**config.mk**
```make
export PLATFORM = asap7
export DESIGN_NAME = gpmc_burst_sram_ctrl
export DESIGN_NICKNAME = d
export VERILOG_FILES = /design/src/rtl/gpmc_pkg.sv /design/src/rtl/gpmc_burst_addr_gen.sv /design/src/rtl/gpmc_burst_sram_ctrl.sv
export SDC_FILE = /design/constraint.sdc
export NUM_CORES = 1
export LEC_CHECK = 0
export BUFFER_PORTS_ARGS = -buffer_cell BUFx2_ASAP7_75t_R
export CORE_MARGIN = 1
export CORE_UTILIZATION = 49
export CORNER = TC
export CTS_CLUSTER_DIAMETER = 8
export DETAILED_ROUTE_END_ITERATION = 12
export HOLD_SLACK_MARGIN = 6.0
export PLACE_DENSITY = 0.87
export SLEW_MARGIN = 20
export SYNTH_ARGS = -nofsm -noshare
export SYNTH_HDL_FRONTEND = slang
export SYNTH_SLANG_ARGS = --single-unit
```
**constraint.sdc**
```tcl
# times in ps, capacitances in fF
create_clock -name GPMC_CLK -period 350 [get_ports GPMC_CLK]
set_input_delay 17.5 -clock GPMC_CLK [delete_from_list [all_inputs] [get_ports GPMC_CLK]]
set_output_delay 17.5 -clock GPMC_CLK [all_outputs]
set_load 0.5 [all_outputs]
```
**src/rtl/gpmc_pkg.sv**
```systemverilog
// Shared types and helpers for the GPMC burst SRAM bridge: FSM encoding,
// byte-lane width and the WRAP/BURST_LEN-aware address increment.
package gpmc_pkg;

    typedef enum logic [1:0] {
        ST_IDLE   = 2'd0,
        ST_WR     = 2'd1,
        ST_RD_LAT = 2'd2,
        ST_RD     = 2'd3
    } state_t;

    function automatic int unsigned be_w(input int unsigned data_w);
        return data_w / 8;
    endfunction

    // Linear increment modulo 2^addr_w, or increment of the low bits only inside a burst_len block.
    function automatic logic [31:0] next_addr(input logic [31:0] addr,
                                              input int unsigned addr_w,
                                              input int unsigned burst_len,
                                              input bit          wrap);
        logic [31:0] amask;
        logic [31:0] bmask;
        logic [31:0] inc;
        amask = (addr_w >= 32) ? 32'hFFFF_FFFF : ((32'd1 << addr_w) - 32'd1);
        bmask = 32'(burst_len) - 32'd1;
        inc   = addr + 32'd1;
        if (wrap)
            return ((addr & ~bmask) | (inc & bmask)) & amask;
        return inc & amask;
    endfunction

endpackage

```
**src/rtl/gpmc_burst_addr_gen.sv**
```systemverilog
// Burst address register: loads on address phase, steps with linear or
// wrapping increment. addr_inc is the combinational successor of addr.
module gpmc_burst_addr_gen
    import gpmc_pkg::*;
#(
    parameter int unsigned ADDR_W    = 11,
    parameter int unsigned BURST_LEN = 4,
    parameter int unsigned WRAP      = 0
) (
    input  logic              clk,
    input  logic              rst_n,
    input  logic              load,
    input  logic [ADDR_W-1:0] load_addr,
    input  logic              inc,
    output logic [ADDR_W-1:0] addr,
    output logic [ADDR_W-1:0] addr_inc
);

    assign addr_inc = ADDR_W'(next_addr(32'(addr), ADDR_W, BURST_LEN, WRAP != 0));

    always_ff @(posedge clk or negedge rst_n) begin
        if (!rst_n)
            addr <= '0;
        else if (load)
            addr <= load_addr;
        else if (inc)
            addr <= addr_inc;
    end

endmodule

```
**src/rtl/gpmc_burst_sram_ctrl.sv**
```systemverilog
// GPMC synchronous AD-muxed slave bridging to a block RAM port, with burst
// read/write and fixed read latency. Optional host WAIT via GPMC_SRAM_WAIT_EN.
module gpmc_burst_sram_ctrl
    import gpmc_pkg::*;
#(
    parameter int unsigned DATA_W    = 16,
    parameter int unsigned ADDR_W    = 11,
    parameter int unsigned BURST_LEN = 4,
    parameter int unsigned WRAP      = 0,
    parameter int unsigned RD_LAT    = 1
) (
    input  logic                  GPMC_CLK,
    input  logic                  RST_N,
    input  logic [DATA_W-1:0]     GPMC_AD_IN,
    output logic [DATA_W-1:0]     GPMC_AD_OUT,
    output logic                  GPMC_AD_OE,
    input  logic                  GPMC_CS,
    input  logic                  GPMC_ADV,
    input  logic                  GPMC_OE,
    input  logic                  GPMC_WE,
    input  logic [DATA_W/8-1:0]   GPMC_BE,
    output logic                  GPMC_WAIT,
    output logic                  a_ena,
    output logic [DATA_W/8-1:0]   a_wr,
    output logic [ADDR_W-1:0]     a_addr,
    output logic [DATA_W-1:0]     a_din,
    input  logic [DATA_W-1:0]     a_dout
);

    localparam int unsigned BE_W  = be_w(DATA_W);
    localparam int unsigned CNT_W = 2;

    state_t              state, state_next;
    logic [CNT_W-1:0]    cnt, cnt_next, cnt_inc;
    logic [ADDR_W-1:0]   addr, addr_inc;
    logic                addr_load, addr_step;

    logic [DATA_W-1:0]   ad_out_next;
    logic                ad_oe_next, wait_next, a_ena_next;
    logic [BE_W-1:0]     a_wr_next;
    logic [ADDR_W-1:0]   a_addr_next;
    logic [DATA_W-1:0]   a_din_next;

    assign cnt_inc = cnt + CNT_W'(1);

    gpmc_burst_addr_gen #(
        .ADDR_W    (ADDR_W),
        .BURST_LEN (BURST_LEN),
        .WRAP      (WRAP)
    ) u_addr_gen (
        .clk       (GPMC_CLK),
        .rst_n     (RST_N),
        .load      (addr_load),
        .load_addr (GPMC_AD_IN[ADDR_W-1:0]),
        .inc       (addr_step),
        .addr      (addr),
        .addr_inc  (addr_inc)
    );

    always_ff @(posedge GPMC_CLK or negedge RST_N) begin
        if (!RST_N) begin
            state <= ST_IDLE;
            cnt   <= '0;
        end else begin
            state <= state_next;
            cnt   <= cnt_next;
        end
    end

    // Address phase (CS=0, ADV=0) restarts from any state; CS high always returns to IDLE.
    always_comb begin
        state_next = state;
        cnt_next   = '0;
        if (GPMC_CS) begin
            state_next = ST_IDLE;
        end else if (!GPMC_ADV) begin
            state_next = GPMC_WE ? ST_RD_LAT : ST_WR;
        end else if (state == ST_RD_LAT) begin
            cnt_next = cnt_inc;
            if (cnt_inc == CNT_W'(RD_LAT))
                state_next = ST_RD;
        end
    end

    always_comb begin
        ad_out_next = GPMC_AD_OUT;
        ad_oe_next  = 1'b0;
        a_ena_next  = 1'b0;
        a_wr_next   = '0;
        a_addr_next = a_addr;
        a_din_next  = a_din;
        addr_load   = 1'b0;
        addr_step   = 1'b0;
        if (!GPMC_CS) begin
            if (!GPMC_ADV) begin
                addr_load = 1'b1;
                if (GPMC_WE) begin
                    a_ena_next  = 1'b1;
                    a_addr_next = GPMC_AD_IN[ADDR_W-1:0];
                end
            end else begin
                case (state)
                    ST_WR: begin
                        if (!GPMC_WE) begin
                            a_ena_next  = 1'b1;
                            a_wr_next   = ~GPMC_BE;
                            a_din_next  = GPMC_AD_IN;
                            a_addr_next = addr;
                            addr_step   = 1'b1;
                        end
                    end
                    ST_RD_LAT: begin
                        a_ena_next  = 1'b1;
                        a_addr_next = addr_inc;
                        addr_step   = 1'b1;
                    end
                    ST_RD: begin
                        a_ena_next  = 1'b1;
                        a_addr_next = addr_inc;
                        addr_step   = 1'b1;
                        ad_out_next = a_dout;
                        ad_oe_next  = GPMC_WE && !GPMC_OE;
                    end
                    default: ;
                endcase
            end
        end
`ifdef GPMC_SRAM_WAIT_EN
        wait_next = (state_next == ST_RD_LAT);
`else
        wait_next = 1'b0;
`endif
    end

    always_ff @(posedge GPMC_CLK or negedge RST_N) begin
        if (!RST_N) begin
            GPMC_AD_OUT <= '0;
            GPMC_AD_OE  <= 1'b0;
            GPMC_WAIT   <= 1'b0;
            a_ena       <= 1'b0;
            a_wr        <= '0;
            a_addr      <= '0;
            a_din       <= '0;
        end else begin
            GPMC_AD_OUT <= ad_out_next;
            GPMC_AD_OE  <= ad_oe_next;
            GPMC_WAIT   <= wait_next;
            a_ena       <= a_ena_next;
            a_wr        <= a_wr_next;
            a_addr      <= a_addr_next;
            a_din       <= a_din_next;
        end
    end

endmodule
```
; Yosys cells after proc, flatten, opt, wreduce, memory -nomap -nowiden
; Cells that the tools add are included.
[word_totals]
wordCells = 61
romBits = 0
mem_count = 0
inputBits = 40
latchBits = 0
reg_bits = 62
ram_bits = 0
output_inout_bits = 48
[classes]
add_sub_neg = 2
multipliers = 0
magnitude_cmp = 0
bitwise = 3
n_eq_ne = 8
n_shift = 0
reduce_logical = 9
mux = 30
n_div = 0
[op_table]
columns = cell, n
row1 = two-way mux 11 bit, 5
row2 = two-way mux 2 bit, 12
row3 = one-hot mux 11 bit (2 select lines), 1
row4 = adder 11 x 1 -> 11 bit (second input constant), 1
row5 = two-way mux 1 bit, 11
row6 = inequality test 3 x 2 -> 1 bit (second input constant), 3
row7 = AND reduction 4 bit, 2
row8 = equality test 2 x 1 -> 1 bit (second input constant), 2
row9 = equality test 2 bit (second input constant), 2
row10 = nonzero test 2 bit, 2
row11 = inequality test 3 bit (second input constant), 1
row12 = AND reduction 3 bit, 1
row13 = adder 2 x 1 -> 2 bit (second input constant), 1
row14 = inverter 1 bit, 2
row15 = inverter 2 bit, 1
row16 = one-hot mux 1 bit (2 select lines), 1
row17 = AND reduction 2 bit, 1
row18 = OR reduction 2 bit, 1
row19 = logical AND 1 bit, 1
row20 = logical NOT 1 bit, 1

; Logic depth before layout (Yosys ltp)
[logic_depth]
depth_word = 7
depth_mapped = 8
mapped_depth_nobuf = 6

; Cells and area by module
; Synthesis repeated with hierarchy kept, for this count alone.
[unflattened]
hier_cells = 344
hier_area_um2 = 49.791
[by_module_without_submodules]
columns = mod, n_inst, cells_each, seq_area_each_um2, area_per_inst_um2
row1 = gpmc_burst_sram_ctrl, 1, 252, 19.333, 37.646
row2 = gpmc_burst_addr_gen, 1, 92, 4.170, 12.145

; Least setup slack after synthesis
; OpenSTA, ideal clock, no wires.
[synth_timing]
path_kind = register -> register
startpoint = register u_addr_gen.addr[2]
endpoint = register a_addr[9]
stages_incl_launch_ff = 8
required_time_ps = 329.2
setup_time_ps = 20.8
arrival_ps = 313.8
setup_slack_ps = 15.4
n_path_buf = 2
period_less_slack_ps = 334.6
cell_sequence = DFFASRHQNx1 OR5x1 BUFx3 OR4x1 BUFx6f OR3x1 XOR2x2 OA222x2
[synth_via]
elab_chain_len = 3
[synth_rtl]
columns = element, line
row1 = "start, declared", gpmc_burst_addr_gen.sv:15  ; output logic [ADDR_W-1:0] addr,
row2 = "start signal, assigned", gpmc_burst_addr_gen.sv:25  ; addr <= load_addr;
row3 = "start signal, assigned", gpmc_burst_addr_gen.sv:27  ; addr <= addr_inc;
row4 = adder 11 x 1 -> 11 bit, gpmc_pkg.sv:26  ; inc = addr + 32'd1;
row5 = one-hot mux 11 bit (2 select lines), gpmc_burst_sram_ctrl.sv:102  ; case (state)
row6 = two-way mux 11 bit, gpmc_burst_sram_ctrl.sv:95  ; if (!GPMC_ADV) begin
row7 = "end signal, assigned", gpmc_burst_sram_ctrl.sv:150  ; a_addr <= a_addr_next;
row8 = "end, declared", gpmc_burst_sram_ctrl.sv:25  ; output logic [ADDR_W-1:0] a_addr,
; No other way between the ends.
; A chain may end at the register's enable or synchronous reset.

; Final worst setup path
[layout_timing]
startpoint = register state[0]
endpoint = register GPMC_AD_OUT[5]
[layout_via]
elab_chain_len = 2
[layout_rtl]
columns = element, line
row1 = "start, declared", gpmc_burst_sram_ctrl.sv:33  ; state_t state, state_next;
row2 = "start signal, assigned", gpmc_burst_sram_ctrl.sv:65  ; state <= state_next;
row3 = equality test 2 bit, gpmc_burst_sram_ctrl.sv:102
row4 = AND reduction 3 bit (no line), -
row5 = "end signal, assigned", gpmc_burst_sram_ctrl.sv:145  ; GPMC_AD_OUT <= ad_out_next;
row6 = "end, declared", gpmc_burst_sram_ctrl.sv:15  ; output logic [DATA_W-1:0] GPMC_AD_OUT,
; No other way between the ends.

==> run metrics <==
number of DRC markers in iteration 0 84; clk slew on worst S/H paths 38 ps; kind of end point of the critical path flop; total clock sinks 62; instance count of the mapped netlist 336; M3 routed WL 616 µm; Detailed Route WL 1.18 mm; global-route wire length before repair 1.91 mm; maximum number of pins on one net before global-route repair 35; Avg Inst Size Synth 0.141 µm²; Syn. warnings 1; number of standard-cell rows in the floorplan 36; residual antenna-violating net count after detailed routing 0; Least-Margin Pin Slew 127 ps; data arrival time of the critical path 359 ps; nets@finish 644; status complete, no violations; wire length on M2 352 µm; RSZ-0062 raised after global routing no; setup TNS 0 ps; number of standard cells in the final layout excluding fillers 681; placed cells 548; data required time of the critical path 397 ps; adder and majority cell fraction of the synthesized area 0; max-slew violations 0; TritonCTS clock tree built; Synth area leader DFFASRHQNx1_ASAP7_75t_R; H-Tree Level Count 3; Setup-failing EPs final 0; area fraction of the dominant cell type after synthesis 0.495; share of the clock period used by the worst path after layout 0.891; HPWL after detailed placement 738 µm; starting density of the core 0.499; area post-placement 58.4 µm²; ratio of routed vias to standard cells 6.19; compound-gate portion of the synthesized area 0.244; worst hold path class in2reg; combinational family with the most area after synthesis compound AO/OA/AOI/OAI gates; most frequent standard cell in the layout excluding fill and tap cells BUFx2_ASAP7_75t_R; number of remaining DRC errors 0; area grow syn2layout 44.1%; highest-count cells in the layout ignoring fill and taps BUFx2_ASAP7_75t_R, DFFASRHQNx1_ASAP7_75t_R, TIEHIx1_ASAP7_75t_R, INVx1_ASAP7_75t_R, OA21x2_ASAP7_75t_R; aggregate global-route resource usage 0.107; max-cap violation count 0; maximum single-stage delay on the critical path 85 ps; sort of element at the start of the critical path flop; worst slack at placement 51.0 ps; via count of the first global-routing pass 4,029; via count 4,217; post-synthesis sequential element count 62; utilization after layout 0.719; final design instance area without fill 68.4 µm²; post-synthesis share of cell area spent on xor and xnor gates 0.0341; root buffer cell BUFx2_ASAP7_75t_R; Netlist Area Pre-Place 47.4 µm²; I/O pins 88; dominant cells by area after synthesis DFFASRHQNx1_ASAP7_75t_R, OA21x2_ASAP7_75t_R, AO21x1_ASAP7_75t_R, INVx1_ASAP7_75t_R, NAND2x1_ASAP7_75t_R; DR WL/cell 1.74 µm; last weighted congestion value of the routability-driven placer 0.564; ys flop type DFFASRHQNx1_ASAP7_75t_R; total congestion overflow after global routing 0; share of post-route cells with drive strength above 1 0.496; CTS buffer count 9; hold violation total from the final report 0; total iterations of the first detailed-routing run 3; top fanout value on the critical path 20; Die Y 11.8 µm; total die area 140 µm²; simple-gate share of the synthesized area 0.128; Tmin final 312 ps; worst max-slew margin expressed relative to the limit 0.602; power per unit of standard cell area 10,700 nW/µm²; Static Leakage 47.6 nW; upper clock frequency limit 3.21 GHz; area of the core 95.0 µm²; cell breakdown of the critical path INVx1 -> BUFx3 -> NAND2x1 -> OA21x2 -> BUFx2; antenna cells 0; chip width 11.8 µm; Max clock buf depth 2; clock skew after layout 7.00 ps; PortBufs 86; count of distinct cell types in the synthesized netlist 34; async set-or-reset flop fraction in the synthesized netlist 1.00; post-CTS setup repair buffer count 0; sum of M4 wire segment lengths after detailed routing 135 µm; Crit Path Class reg2reg; Max stage delay cell, worst path DFFASRHQNx1_ASAP7_75t_R; part of the Yosys area used for sequential elements 0.495; Skew-Pair Late Insertion Delay 65 ps; IR Drop Worst-Case VDD 0.00384 V; final worst setup slack 38.1 ps
==> Yosys cell counts (all sizes together), types with 4 or more instances <==
cell type	count
DFFASRHQN	62
INV	62
AOI22	4
AO21	34
OA211	4
OR3	8
AO32	9
NOR2	12
OA21	44
AND3	5
XNOR2	7
BUF	23
OAI21	4
NAND2	26
OR2	6
==> worst max-delay path, delay by kind of cell (launching register included) <==
kind                   cells  cell delay, ps
buffers and inverters      3              92
flip-flops                 1              85
AND/OR/NAND/NOR            1              72
AO/OA/AOI/OAI              1              41
==> cells by family (layout without fill, tap and decap cells) <==
kind of cell / after synthesis / after routing
flops: 62 / 62
compound gates: 110 / 110
other cells: 2 / 63
simple gates: 67 / 67
buf+inv: 85 / 297
xor+xnor: 10 / 10
==> repair_timing <==
action | in CTS | in global routing
hold buffers | 112 | 5
resized for setup | 0 | 0
endpoints found under the hold margin | 92 | 6
==> state kept, by name, indices dropped and copies added (netlist names) <==
signal           flops
GPMC_AD_OUT         16
a_din               16
cnt                  2
a_ena                1
u_addr_gen.addr     11
state                2
a_addr              11
GPMC_AD_OE           1
a_wr                 2
==> per-layer routing <==
metal	up-vias	GRT usage	part of all wire
M1	1574	-	-
M2	2229	0.220	0.30
M3	337	0.230	0.52
M4	77	0.0230	0.11
M5	0	0.0494	0.067
M6	0	0	0
M7	-	0	0
==> report_power, final <==
group / total [W] / switching [W] / internal, W
clock network: 0.000131 / 0.0000871 / 0.0000444
registers: 0.000289 / 0.0000348 / 0.000254
logic: 0.000309 / 0.000125 / 0.000185
total: 0.000730 / 0.000247 / 0.000483
==> metrics by stage <==
step	total power, W	hold slack, ps
final	0.000730	9.84
after global routing	0.000754	6.96
after CTS	0.000722	6.04
after detailed placement	0.000558	31.8
after global placement	0.000551	31.5
after floorplan	0.000474	-3.66
==> layout make-up <==
class / count / area [µm²]
Fill cell: 441 / 26.7
Sequential cell: 62 / 23.5
Multi-Input combinational cell: 187 / 19.3
Timing Repair Buffer: 219 / 16.6
Tie cell: 63 / 2.76
Inverter: 62 / 2.71
Tap cell: 72 / 2.10
Clock buffer: 10 / 0.831
Clock inverter: 6 / 0.554
==> final timing paths <==
| path | slack (ps) | end | depth (start not counted) | from |
|---|---|---|---|---|
| worst max-delay path | 38 | GPMC_AD_OUT[5] | 5 | state[0] |
| worst min-delay path | 10 | a_addr[3] | 5 | GPMC_AD_IN[3] |
| worst max register to register | 38 | GPMC_AD_OUT[5] | 5 | state[0] |
| worst min register to register | 57 | a_addr[4] | 1 | a_addr[4] |
| max in group asynchronous | 270 | u_addr_gen.addr[2] | 7 | RST_N |
| min in group asynchronous | 16 | GPMC_AD_OUT[9] | 5 | RST_N |
Power figures use the tool's default switching activity.
